## src/rtl/tiny_riscv_gpio_if.sv

```systemverilog
// Data-bus port of the tiny_riscv GPIO peripheral.
// The core asserts i_Sel with i_We/i_Addr/i_WData; the peripheral accepts on a rising edge where
// i_Sel=1 and o_Ready=0, and pulses o_Ready for one cycle afterwards (o_RData valid with it).
interface tiny_riscv_gpio_if;
    logic        i_Sel;
    logic        i_We;
    logic [3:0]  i_Addr;
    logic [31:0] i_WData;
    logic [31:0] o_RData;
    logic        o_Ready;

    modport master (
        output i_Sel, i_We, i_Addr, i_WData,
        input  o_RData, o_Ready
    );

    modport slave (
        input  i_Sel, i_We, i_Addr, i_WData,
        output o_RData, o_Ready
    );
endinterface

```

## src/rtl/tiny_riscv_gpio.sv

```systemverilog
// Memory-mapped GPIO: LED output register, synchronised and debounced switch inputs,
// per-switch change flags (W1C) and a level interrupt gated by an enable mask.
module tiny_riscv_gpio #(
    parameter int                   LED_WIDTH       = 4,
    parameter int                   SWITCH_WIDTH    = 4,
    parameter int                   DEBOUNCE_CYCLES = 16,
    parameter logic [LED_WIDTH-1:0] RESET_LED       = '0
) (
    input  logic                    i_Clk,
    input  logic                    i_Rst_N,
    tiny_riscv_gpio_if.slave        bus,
    output logic [LED_WIDTH-1:0]    o_LED,
    input  logic [SWITCH_WIDTH-1:0] i_Switch,
    output logic                    o_Irq
);

    localparam int CNT_W = $clog2(DEBOUNCE_CYCLES + 1);
    localparam logic [CNT_W-1:0] CNT_LAST = CNT_W'(DEBOUNCE_CYCLES - 1);

    localparam logic [1:0] REG_OUT  = 2'd0;
    localparam logic [1:0] REG_IN   = 2'd1;
    localparam logic [1:0] REG_EN   = 2'd2;
    localparam logic [1:0] REG_PEND = 2'd3;

    logic [SWITCH_WIDTH-1:0] sync1;
    logic [SWITCH_WIDTH-1:0] sync2;
    logic [SWITCH_WIDTH-1:0] deb;
    logic [SWITCH_WIDTH-1:0] en;
    logic [SWITCH_WIDTH-1:0] pend;
    logic [SWITCH_WIDTH-1:0] deb_hit;
    logic [SWITCH_WIDTH-1:0] pend_clr;
    logic [CNT_W-1:0]        cnt [SWITCH_WIDTH];

    logic        accept;
    logic        wr_en;
    logic [1:0]  reg_sel;
    logic [31:0] rd_mux;
    logic        unused_bits;

    // Byte-lane address bits and write data above the field widths carry no meaning here.
    assign unused_bits = ^{bus.i_Addr[1:0], bus.i_WData};

    assign accept  = bus.i_Sel & ~bus.o_Ready;
    assign wr_en   = accept & bus.i_We;
    assign reg_sel = bus.i_Addr[3:2];

    always_ff @(posedge i_Clk or negedge i_Rst_N) begin
        if (!i_Rst_N) begin
            sync1 <= '0;
            sync2 <= '0;
        end else begin
            sync1 <= i_Switch;
            sync2 <= sync1;
        end
    end

    // A bit is accepted once sync2 has differed from deb for DEBOUNCE_CYCLES consecutive edges.
    always_comb begin
        deb_hit = '0;
        for (int i = 0; i < SWITCH_WIDTH; i++) begin
            deb_hit[i] = (sync2[i] != deb[i]) && (cnt[i] == CNT_LAST);
        end
    end

    always_ff @(posedge i_Clk or negedge i_Rst_N) begin
        if (!i_Rst_N) begin
            deb <= '0;
            for (int i = 0; i < SWITCH_WIDTH; i++) begin
                cnt[i] <= '0;
            end
        end else begin
            for (int i = 0; i < SWITCH_WIDTH; i++) begin
                if (sync2[i] == deb[i]) begin
                    cnt[i] <= '0;
                end else if (deb_hit[i]) begin
                    deb[i] <= sync2[i];
                    cnt[i] <= '0;
                end else begin
                    cnt[i] <= cnt[i] + CNT_W'(1);
                end
            end
        end
    end

    always_comb begin
        pend_clr = '0;
        if (wr_en && reg_sel == REG_PEND) begin
            pend_clr = bus.i_WData[SWITCH_WIDTH-1:0];
        end
    end

    // A fresh acceptance overrides a same-cycle W1C so no change is ever lost.
    always_ff @(posedge i_Clk or negedge i_Rst_N) begin
        if (!i_Rst_N) begin
            pend <= '0;
        end else begin
            pend <= (pend & ~pend_clr) | deb_hit;
        end
    end

    always_comb begin
        rd_mux = '0;
        case (reg_sel)
            REG_OUT:  rd_mux = 32'(o_LED);
            REG_IN:   rd_mux = 32'(deb);
            REG_EN:   rd_mux = 32'(en);
            REG_PEND: rd_mux = 32'(pend);
            default:  rd_mux = '0;
        endcase
    end

    always_ff @(posedge i_Clk or negedge i_Rst_N) begin
        if (!i_Rst_N) begin
            o_LED       <= RESET_LED;
            en          <= '0;
            bus.o_Ready <= 1'b0;
            bus.o_RData <= '0;
        end else begin
            bus.o_Ready <= accept;
            if (wr_en) begin
                case (reg_sel)
                    REG_OUT: o_LED <= bus.i_WData[LED_WIDTH-1:0];
                    REG_EN:  en    <= bus.i_WData[SWITCH_WIDTH-1:0];
                    default: ;
                endcase
            end
            if (accept && !bus.i_We) begin
                bus.o_RData <= rd_mux;
            end
        end
    end

    assign o_Irq = |(pend & en);

endmodule

```

## src/flat_wrapper.sv

```systemverilog
// flat-port wrapper written by rule: the top's interface ports become plain ports
module tiny_riscv_gpio_flat 
#(
    parameter int                   LED_WIDTH       = 4,
    parameter int                   SWITCH_WIDTH    = 4,
    parameter int                   DEBOUNCE_CYCLES = 16,
    parameter logic [LED_WIDTH-1:0] RESET_LED       = '0
)
  (i_Clk, i_Rst_N, o_LED, i_Switch, o_Irq, bus_i_Sel, bus_i_We, bus_i_Addr, bus_i_WData, bus_o_RData, bus_o_Ready);
  tiny_riscv_gpio_if bus_i ();
  input  logic i_Clk;
  input  logic i_Rst_N;
  output logic [LED_WIDTH-1:0] o_LED;
  input  logic [SWITCH_WIDTH-1:0] i_Switch;
  output logic o_Irq;
  input wire logic [$bits(bus_i.i_Sel)-1:0] bus_i_Sel;
  input wire logic [$bits(bus_i.i_We)-1:0] bus_i_We;
  input wire logic [$bits(bus_i.i_Addr)-1:0] bus_i_Addr;
  input wire logic [$bits(bus_i.i_WData)-1:0] bus_i_WData;
  output wire logic [$bits(bus_i.o_RData)-1:0] bus_o_RData;
  output wire logic [$bits(bus_i.o_Ready)-1:0] bus_o_Ready;
  assign bus_i.i_Sel = bus_i_Sel;
  assign bus_i.i_We = bus_i_We;
  assign bus_i.i_Addr = bus_i_Addr;
  assign bus_i.i_WData = bus_i_WData;
  assign bus_o_RData = bus_i.o_RData;
  assign bus_o_Ready = bus_i.o_Ready;
  tiny_riscv_gpio #(.LED_WIDTH(LED_WIDTH), .SWITCH_WIDTH(SWITCH_WIDTH), .DEBOUNCE_CYCLES(DEBOUNCE_CYCLES), .RESET_LED(RESET_LED)) u_core (.i_Clk(i_Clk), .i_Rst_N(i_Rst_N), .bus(bus_i), .o_LED(o_LED), .i_Switch(i_Switch), .o_Irq(o_Irq));
endmodule
```

## config.mk

```make
export PLATFORM = ihp-sg13g2
export DESIGN_NAME = tiny_riscv_gpio_flat
export DESIGN_NICKNAME = d
export VERILOG_FILES = /design/src/rtl/tiny_riscv_gpio_if.sv /design/src/rtl/tiny_riscv_gpio.sv /design/src/flat_wrapper.sv
export SDC_FILE = /design/constraint.sdc
export NUM_CORES = 1
export LEC_CHECK = 0
export ABC_AREA = 1
export BUFFER_PORTS_ARGS = -buffer_cell sg13g2_buf_2
export CAP_MARGIN = 0
export CORE_ASPECT_RATIO = 0.6
export CORE_UTILIZATION = 45
export CTS_CLUSTER_SIZE = 6
export DETAILED_ROUTE_END_ITERATION = 16
export PLACE_DENSITY = 0.78
export SLEW_MARGIN = 10
export SYNTH_ARGS = -nofsm -noshare
export SYNTH_HDL_FRONTEND = slang
export SYNTH_SLANG_ARGS = --single-unit
```

## constraint.sdc

```tcl
create_clock -name i_Clk -period 1 [get_ports i_Clk]
set_clock_uncertainty 0.2 [all_clocks]
set_input_delay 0.15 -clock i_Clk [delete_from_list [all_inputs] [get_ports i_Clk]]
set_output_delay 0.15 -clock i_Clk [all_outputs]
set_load 0.05 [all_outputs]
```

==> results of run 1 <==
-- area by class of cell --
cell class              count  area [um2]  area share
clock buffers               9         131      0.0257
multi-input cells         146        1320       0.259
clock inverters             7        38.1     0.00748
flip-flops and latches     49        2420       0.475
inverters                  22         123      0.0242
repair buffers             75         858       0.169
tie cells                  28         203      0.0399
-- through the flow --
step | power (mW) | setup slack [ps]
after detailed placement | 3.53 | -58.9
after floorplan | 3.37 | -21.0
after global placement | 3.52 | -10.3
after global routing | 4.60 | -157
final | 4.44 | -110
after CTS | 4.38 | -101
-- cells in the final DEF, fill, tap and decap left out --
master	count
buf_2	25
buf_4	14
nand2_1	32
tielo	28
dfrbpq_2	11
buf_1	25
o21ai_1	14
xnor2_1	4
nor3_2	1
dfrbpq_1	38
nand2b_1	1
inv_1	27
nand3_1	24
inv_2	2
nand2_2	14
nor2_1	19
a21oi_2	1
buf_8	7
nand4_1	1
a21oi_1	6
nor3_1	4
nor2b_1	11
dlygate4sd3_1	13
nor2_2	14
-- how the worst max path moves through the flow --
stage,from,end,slack [ps],cells after the start
floorplan,u_core.pend[1],o_Irq,-20,2
global placement,bus_i_We,u_core.bus.o_RData[2],-10,6
detailed placement,bus_i_We,u_core.bus.o_RData[2],-60,6
CTS,u_core.en[3],o_Irq,-100,3
global route,u_core.en[1],o_Irq,-160,3
finish,u_core.en[1],o_Irq,-110,3
-- cell families after synthesis --
family,Yosys count
buffers and inverters,53
other,1
AOI/OAI and AO/OA,21
xor gates and xnor gates,4
and+or+nand+nor,121
DFF,49
-- state kept, by name, summed over array words and instances (netlist names) --
name and cells:
u_core.o_LED 4, u_core.bus.o_Ready 1, u_core.sync1 4, u_core.pend 4, u_core.sync2 4, u_core.bus.o_RData 4, u_core.cnt 20, u_core.en 4
u_core.deb 4
-- per-layer routing --
| layer | vias up | GRT usage | part of all wire |
|---|---|---|---|
| Metal1 | 944 | - | - |
| Metal2 | 751 | 0.138 | 0.58 |
| Metal3 | 31 | 0.0893 | 0.41 |
| Metal4 | 0 | 0 | 0.015 |
| Metal5 | - | 0 | 0 |
-- worst max-delay path: cells and delay by family, from the launching register on --
family	cells	cell delay, ps
flops	1	200
simple gates	2	180
buf+inv	1	140
-- what timing repair did --
| item | in CTS | in global routing |
|---|---|---|
| setup buffers | 6 | 7 |
| pin swaps | 6 | 12 |
| gates resized for setup | 12 | 37 |
| endpoints found under the hold margin | 22 | 1 |
| setup endpoints to repair | 9 | 27 |
-- power by group --
group / total (mW) / internal, mW / switching (mW)
combinational: 0.687 / 0.244 / 0.444
sequential: 2.96 / 2.88 / 0.0856
clock: 0.790 / 0.353 / 0.437
==> qor.yml, run 1 <==
rows: 19
grt_first_pass_wirelength_um: 10700
drv_cap: 0
ys_top_cells_by_area: "dfrbpq_1 (60%), nand2_1 (8.1%), nor2_1 (5.4%), nand3_1 (5.4%), buf_1 (5.1%)"
syn-cell-area_um2: 4020
num_tap_cells: 0
holdPathEnd: "u_core.bus.o_Ready"
final.fill_count: 463
worst_setup_path_start_kind: "flop"
die_h_um: 108
io_pins: 82
via_per_inst: 5.14
grt_start_max_net_pins: 9
hold_path.class: "in2reg"
crit_slowest_cell: "dfrbpq_1"
synth_compound_area_frac: 0.0474
synth_comb_area_leader: "simple AND/OR/NAND/NOR gates"
final_cells: 336
metal3_wirelength_um: 2880
overflow: 0
drv_slew: 0
die_area_um2: 17000
violations: "hold timing, setup timing"
n_antenna_cell: 0
synth_top_area_frac: 0.597
p_per_area_nw_per_um2: 872
ys_ff_latch: 49
yosys_warnings: 1
p_leak_nw: 259
layout.nets: 375
cts_buffer_depth: 2
fin_hold_ws_ps: -86.3
syn_area_per_cell_um2: 16.1
drive_above_1_share: 0.265
rr_endpoint: "u_core.pend[1]"
status: "finished with violations"
die_w_um: 157
insertion_delay_ps: 240
ys_types: 20
fp.coreArea_um2: 8720
finalSetupViolCount: 7
firstDrtPassIters: 4
reg2reg_depth: 8
cts_tree: "built"
place_area_um2: 4390
slew_headroom: 0.912
clock-sinks: 49
grt_antenna_before_repair: 0
muxShareOfSynthArea: 0
critical_path_class: "reg2out"
r2r_slack_ps: -30
min_from: "bus_i_Sel"
wl_metal4_um: 109
drv_fanout: 0
synth-seq-area-share: 0.597
root_buffer: "buf_4"
syn_to_final_growth_pct: 26.7
crit_fanout: 2
final_hold_viol_count: 2
cts_made_buffers: 9
setup_slack_ps: -110
design_area_um2: 5090
final_util: 0.584
period_needed_ps: 1110
io_buffers: 23
drt_wl_total_um: 7080
clkTransAtPathRegs_ps: 50
htree_levels: 3
place.gp.congestion: 0.459
cp-end-kind: "primary output"
yosysMostFrequentCell: "dfrbpq_1"
rsz0062_at_grt: "true"
holdPathStages: 3
final.period_utilization: 1.11
peakVddDrop_uv: 12000
grt_pass1_vias: 1732
reg2reg_from: "u_core.bus.o_Ready"
netlist_top_cells_count: "dfrbpq_1 (49), nand2_1 (45), nor2_1 (30)"
postRouteAntennaNets: 0
tightest_slew_ps: 221
start_util: 0.461
syn-instance-count: 249
post_drt_wl_per_cell_um: 21.1
dpl.cell_count: 294
setup_tns_ps: -216
post_synth_and_or_nand_nor_area_fraction: 0.243
drt_iter0_markers: 71
routedLengthmetal2_um: 4080
critPathRequiredTime_ps: 650
place_hpwl_um: 4950
worstPathArrival_ps: 760
synth.largest_area_cell: "dfrbpq_1"
synth_xor_area_frac: 0.0144
vias: 1726
route.detailed.drc: 0
synth-main-ff-cell: "dfrbpq_1"
holdBufCountCts: 13
critPathMaxStageDelay_ps: 200
path_cells: "nand2_2, nand4_1, buf_4"
grtUsageTotal: 0.0557
fmax_mhz: 901
(Power assumes the default switching activity.)
==> run 2: changes to the inputs <==
--- a/config.mk
+++ b/config.mk
@@ -11,6 +11,6 @@
 export CORE_ASPECT_RATIO = 0.6
-export CORE_UTILIZATION = 45
+export CORE_UTILIZATION = 41
 export CTS_CLUSTER_SIZE = 6
 export DETAILED_ROUTE_END_ITERATION = 16
-export PLACE_DENSITY = 0.78
+export PLACE_DENSITY = 0.73
 export SLEW_MARGIN = 10
==> constraint.sdc (replaced) <==
create_clock -name i_Clk -period 1 [get_ports i_Clk]
set_clock_uncertainty 0.2 [all_clocks]
set_input_delay 0.2 -clock i_Clk [delete_from_list [all_inputs] [get_ports i_Clk]]
set_output_delay 0.2 -clock i_Clk [all_outputs]
set_load 0.05 [all_outputs]
==> qor.yml, run 2 (synthesized netlist as in run 1, its figures left out) <==
status: "finished with violations"
violations: "setup timing"
crit_fanout: 3
holdPathStages: 0
grt_antenna_before_repair: 0
grt_first_pass_wirelength_um: 10900
grt_start_max_net_pins: 9
fmax_mhz: 833
postRouteAntennaNets: 0
final_cells: 340
root_buffer: "buf_4"
r2r_slack_ps: -70
via_per_inst: 4.89
finalSetupViolCount: 11
place.gp.congestion: 0.466
rr_endpoint: "u_core.en[1]"
dpl.cell_count: 303
final.period_utilization: 1.20
final.fill_count: 493
io_buffers: 23
wl_metal4_um: 86
p_per_area_nw_per_um2: 872
slew_headroom: 0.922
peakVddDrop_uv: 7950
clkTransAtPathRegs_ps: 50
io_pins: 82
start_util: 0.440
power_mw: 4.54
cts_made_buffers: 9
die_area_um2: 18200
grtUsageTotal: 0.0543
drive_above_1_share: 0.244
tightest_slew_ps: 196
period_needed_ps: 1200
fp.coreArea_um2: 9140
holdPathEnd: "u_core.sync2[1]"
min_from: "u_core.sync1[1]"
critical_path_class: "reg2out"
n_antenna_cell: 0
cp-end-kind: "primary output"
drv_fanout: 0
final_common_cell: "dfrbpq_1"
vias: 1663
drt_iter0_markers: 101
drt_wl_total_um: 6770
grt_pass1_vias: 1788
num_tap_cells: 0
multiInputGateArea_um2: 1300
largest_reg_flops: 20
layout.nets: 379
routedLengthmetal2_um: 3710
final_util: 0.569
post_drt_wl_per_cell_um: 19.9
worstPathArrival_ps: 800
metal3_wirelength_um: 2980
drv_cap: 0
htree_levels: 3
reg2reg_depth: 6
p_leak_nw: 280
reg2reg_from: "u_core.bus.o_Ready"
clock-sinks: 49
hold_path.class: "reg2reg"
setup_slack_ps: -200
place_hpwl_um: 5270
drv_slew: 0
fin_hold_ws_ps: 1.27
die_h_um: 112
insertion_delay_ps: 240
route.detailed.drc: 0
rsz0062_at_grt: "true"
critPathRequiredTime_ps: 600
regArea_um2: 2420
rows: 19
worst_setup_path_start_kind: "flop"
die_w_um: 163
cts_buffer_depth: 2
cts_tree: "built"
syn_to_final_growth_pct: 29.4
final_hold_viol_count: 0
overflow: 0
firstDrtPassIters: 4
mostFrequentLayoutCells: "dfrbpq_1 (38), nand2_1 (36), buf_1 (32)"
regMostFlops: "u_core.cnt"
## run 2: cell count changes in the layout (fill, tap and decap cells not counted)
cell           previous run  this run
buf_1                    25        32
buf_16                    0         1
buf_2                    25        18
buf_4                    14        13
buf_8                     7        13
dlygate4sd3_1            13        11
nand2_1                  32        36
nand2_2                  14        10
nor2_1                   19        20
nor2_2                   14        13
## run 2: layout make-up
class	instances	share of cell area
inverter	22	0.0237
sequential	49	0.465
clock inverter	7	0.00732
multi-input combinational	146	0.250
clock buffer	9	0.0251
tie	28	0.0391
timing repair buffer	79	0.189
## run 2: repair_timing
item	in CTS	in global routing
setup buffers	4	6
setup endpoints to repair	13	29
hold endpoints to repair	19	0
gates resized for setup	18	38
pin swaps	4	16
hold buffers	11	0
## run 2: metal layers
metal | GRT usage | part of all wire | vias to the layer above
Metal5 | 0 | 0 | -
Metal1 | - | - | 952
Metal4 | 0 | 0.013 | 0
Metal3 | 0.0913 | 0.44 | 12
Metal2 | 0.130 | 0.55 | 699
## run 2: worst max-delay path by stage
stage	start	endpoint	slack, ps	cells after the start
after floorplan	u_core.pend[1]	o_Irq	-70	2
after global routing	u_core.pend[3]	o_Irq	-290	3
after detailed placement	bus_i_We	u_core.en[1]	-100	6
final	u_core.en[0]	o_Irq	-200	3
after CTS	u_core.en[3]	o_Irq	-210	3
after global placement	bus_i_We	u_core.en[1]	-80	6
## run 2: stage by stage
| step | setup WS (ps) | instance area (um2) | TNS (ps) |
|---|---|---|---|
| floorplan | -71.0 | 4220 | -71.0 |
| global placement | -76.1 | 4490 | -630 |
| detailed placement | -97.1 | 4490 | -886 |
| CTS | -210 | 4980 | -372 |
| global route | -295 | 5200 | -1410 |
| finish | -200 | 5200 | -429 |
## run 2: where the power goes
group | total, mW | internal, mW | switching, mW
combinational | 0.777 | 0.328 | 0.450
clock | 0.790 | 0.353 | 0.437
sequential | 2.97 | 2.88 | 0.0897
## run 2: critical path, stage by stage (launching register included)
cell and delay (ps):
dfrbpq_2 200, nand2_1 40, nand4_1 160, buf_4 160
==> run 3: changes to the inputs <==
Settings changed: PLACE_DENSITY 0.73 to 0.8.
==> qor.yml, run 3 (synthesized netlist as in run 1, its figures left out) <==
status: "finished with violations"
violations: "hold timing, setup timing"
cts_tree: "built"
firstDrtPassIters: 4
n_antenna_cell: 0
grt_antenna_before_repair: 0
final_common_cell: "dfrbpq_1"
place.gp.congestion: 0.461
cts_made_buffers: 9
io_pins: 82
start_util: 0.440
crit_buf_inv: 1
final.period_utilization: 1.13
htree_levels: 3
crit_fanout: 3
drt_wl_total_um: 7060
rsz0062_at_grt: "true"
final_cells: 333
die_h_um: 112
finalSetupViolCount: 6
drv_cap: 0
p_per_area_nw_per_um2: 872
crit_slowest_cell: "dfrbpq_2"
power_mw: 4.54
reg2reg_depth: 6
num_tap_cells: 0
die_w_um: 163
final_util: 0.570
route.detailed.drc: 0
mostFrequentLayoutCells: "dfrbpq_1 (34), nand2_1 (29), tielo (28)"
fp.coreArea_um2: 9140
place_hpwl_um: 5320
power.switching_uw: 981
grt_start_max_net_pins: 9
grtUsageTotal: 0.0542
wl_metal4_um: 123
cp-endpoint: "o_Irq"
slew_headroom: 0.926
rows: 19
io_buffers: 23
cts_buffer_depth: 2
worstPathArrival_ps: 730
regMostFlops: "u_core.cnt"
fmax_mhz: 883
reg2reg_from: "u_core.bus.o_Ready"
pwr-share-clk: 0.173
die_area_um2: 18200
drv_fanout: 0
postRouteAntennaNets: 0
drv_slew: 0
grt_first_pass_wirelength_um: 10900
metal3_wirelength_um: 2770
final_hold_viol_count: 1
dpl.cell_count: 300
drt_iter0_markers: 100
crit_path_start: "u_core.pend[1]"
swShare: 0.216
path_cells: "nand2_1, nand4_1, buf_4"
rr_endpoint: "u_core.en[0]"
clock-sinks: 49
insertion_delay_ps: 230
syn_to_final_growth_pct: 29.5
r2r_slack_ps: -90
via_per_inst: 5.11
period_needed_ps: 1130
crit_cells: 3
power_frac_seq: 0.656
critical_path_class: "reg2out"
vias: 1700
power.internal_mw: 3.56
peakVddDrop_uv: 27200
grt_pass1_vias: 1751
critPathMaxStageDelay_ps: 200
critPathRequiredTime_ps: 600
tightest_slew_ps: 186
fin_hold_ws_ps: -1.37
cp-end-kind: "primary output"
critical-path-top-delay-family: "flip-flops"
setup_slack_ps: -133
routedLengthmetal2_um: 4170
post_drt_wl_per_cell_um: 21.2
worst_setup_path_start_kind: "flop"
setup_tns_ps: -444
hold_path.class: "reg2reg"
clkTransAtPathRegs_ps: 50
p_leak_nw: 280
largest_reg_flops: 20
p_comb_frac: 0.171
overflow: 0
drive_above_1_share: 0.291
layout.nets: 372
root_buffer: "buf_4"
## run 3: cell count changes in the layout (fill, tap and decap cells not counted), sizes merged
cell         before  now
dlygate4sd3      11    9
buf              77   72
## run 3: final cells by class
class	instances	area [um2]
clock buffer	9	131
clock inverter	7	38.1
fill	486	3930
inverter	22	123
multi-input combinational	146	1330
sequential	49	2430
tie	28	203
timing repair buffer	72	951
## run 3: worst min-delay path by stage
| stage | endpoint | cells past startpoint | slack (ps) | startpoint |
|---|---|---|---|---|
| 2_1_floorplan | u_core.sync2[0] | 0 | -20 | u_core.sync1[0] |
| 3_3_place_gp | u_core.sync2[1] | 0 | -20 | u_core.sync1[1] |
| 3_5_place_dp | u_core.sync2[3] | 0 | -20 | u_core.sync1[3] |
| 4_1_cts | u_core.bus.o_Ready | 3 | -30 | bus_i_Sel |
| 5_1_grt | u_core.sync1[2] | 1 | 7 | i_Rst_N |
| 6_report | u_core.sync2[0] | 0 | -1 | u_core.sync1[0] |
## run 3: what timing repair did
item                                    CTS  global route
endpoints found under the setup margin   15            34
hold buffers                              9             0
pin swaps                                 4            21
gates cloned                              0             0
setup buffers                             4             5
gates resized for setup                  24            47
hold endpoints to repair                 18             0
## run 3: layer usage
layer	up-vias	share of wire	global-route usage
Metal4	2	0.017	0
Metal5	-	0.00085	0
Metal2	731	0.59	0.139
Metal1	935	-	-
Metal3	32	0.39	0.0837
## run 3: power groups by stage
stage | Combinational, mW | Clock, mW | Sequential, mW
floorplan | 0.308 | 0 | 3.07
global placement | 0.572 | 0 | 2.97
detailed placement | 0.585 | 0 | 2.97
CTS | 0.683 | 0.807 | 2.95
global route | 0.827 | 0.875 | 2.99
finish | 0.775 | 0.787 | 2.98
## run 3: per-stage QoR
step                setup WS (ps)  instance area (um2)
floorplan                   -71.0                 4220
global placement            -63.5                 4510
detailed placement          -91.0                 4510
CTS                          -140                 4980
global route                 -186                 5210
finish                       -133                 5210
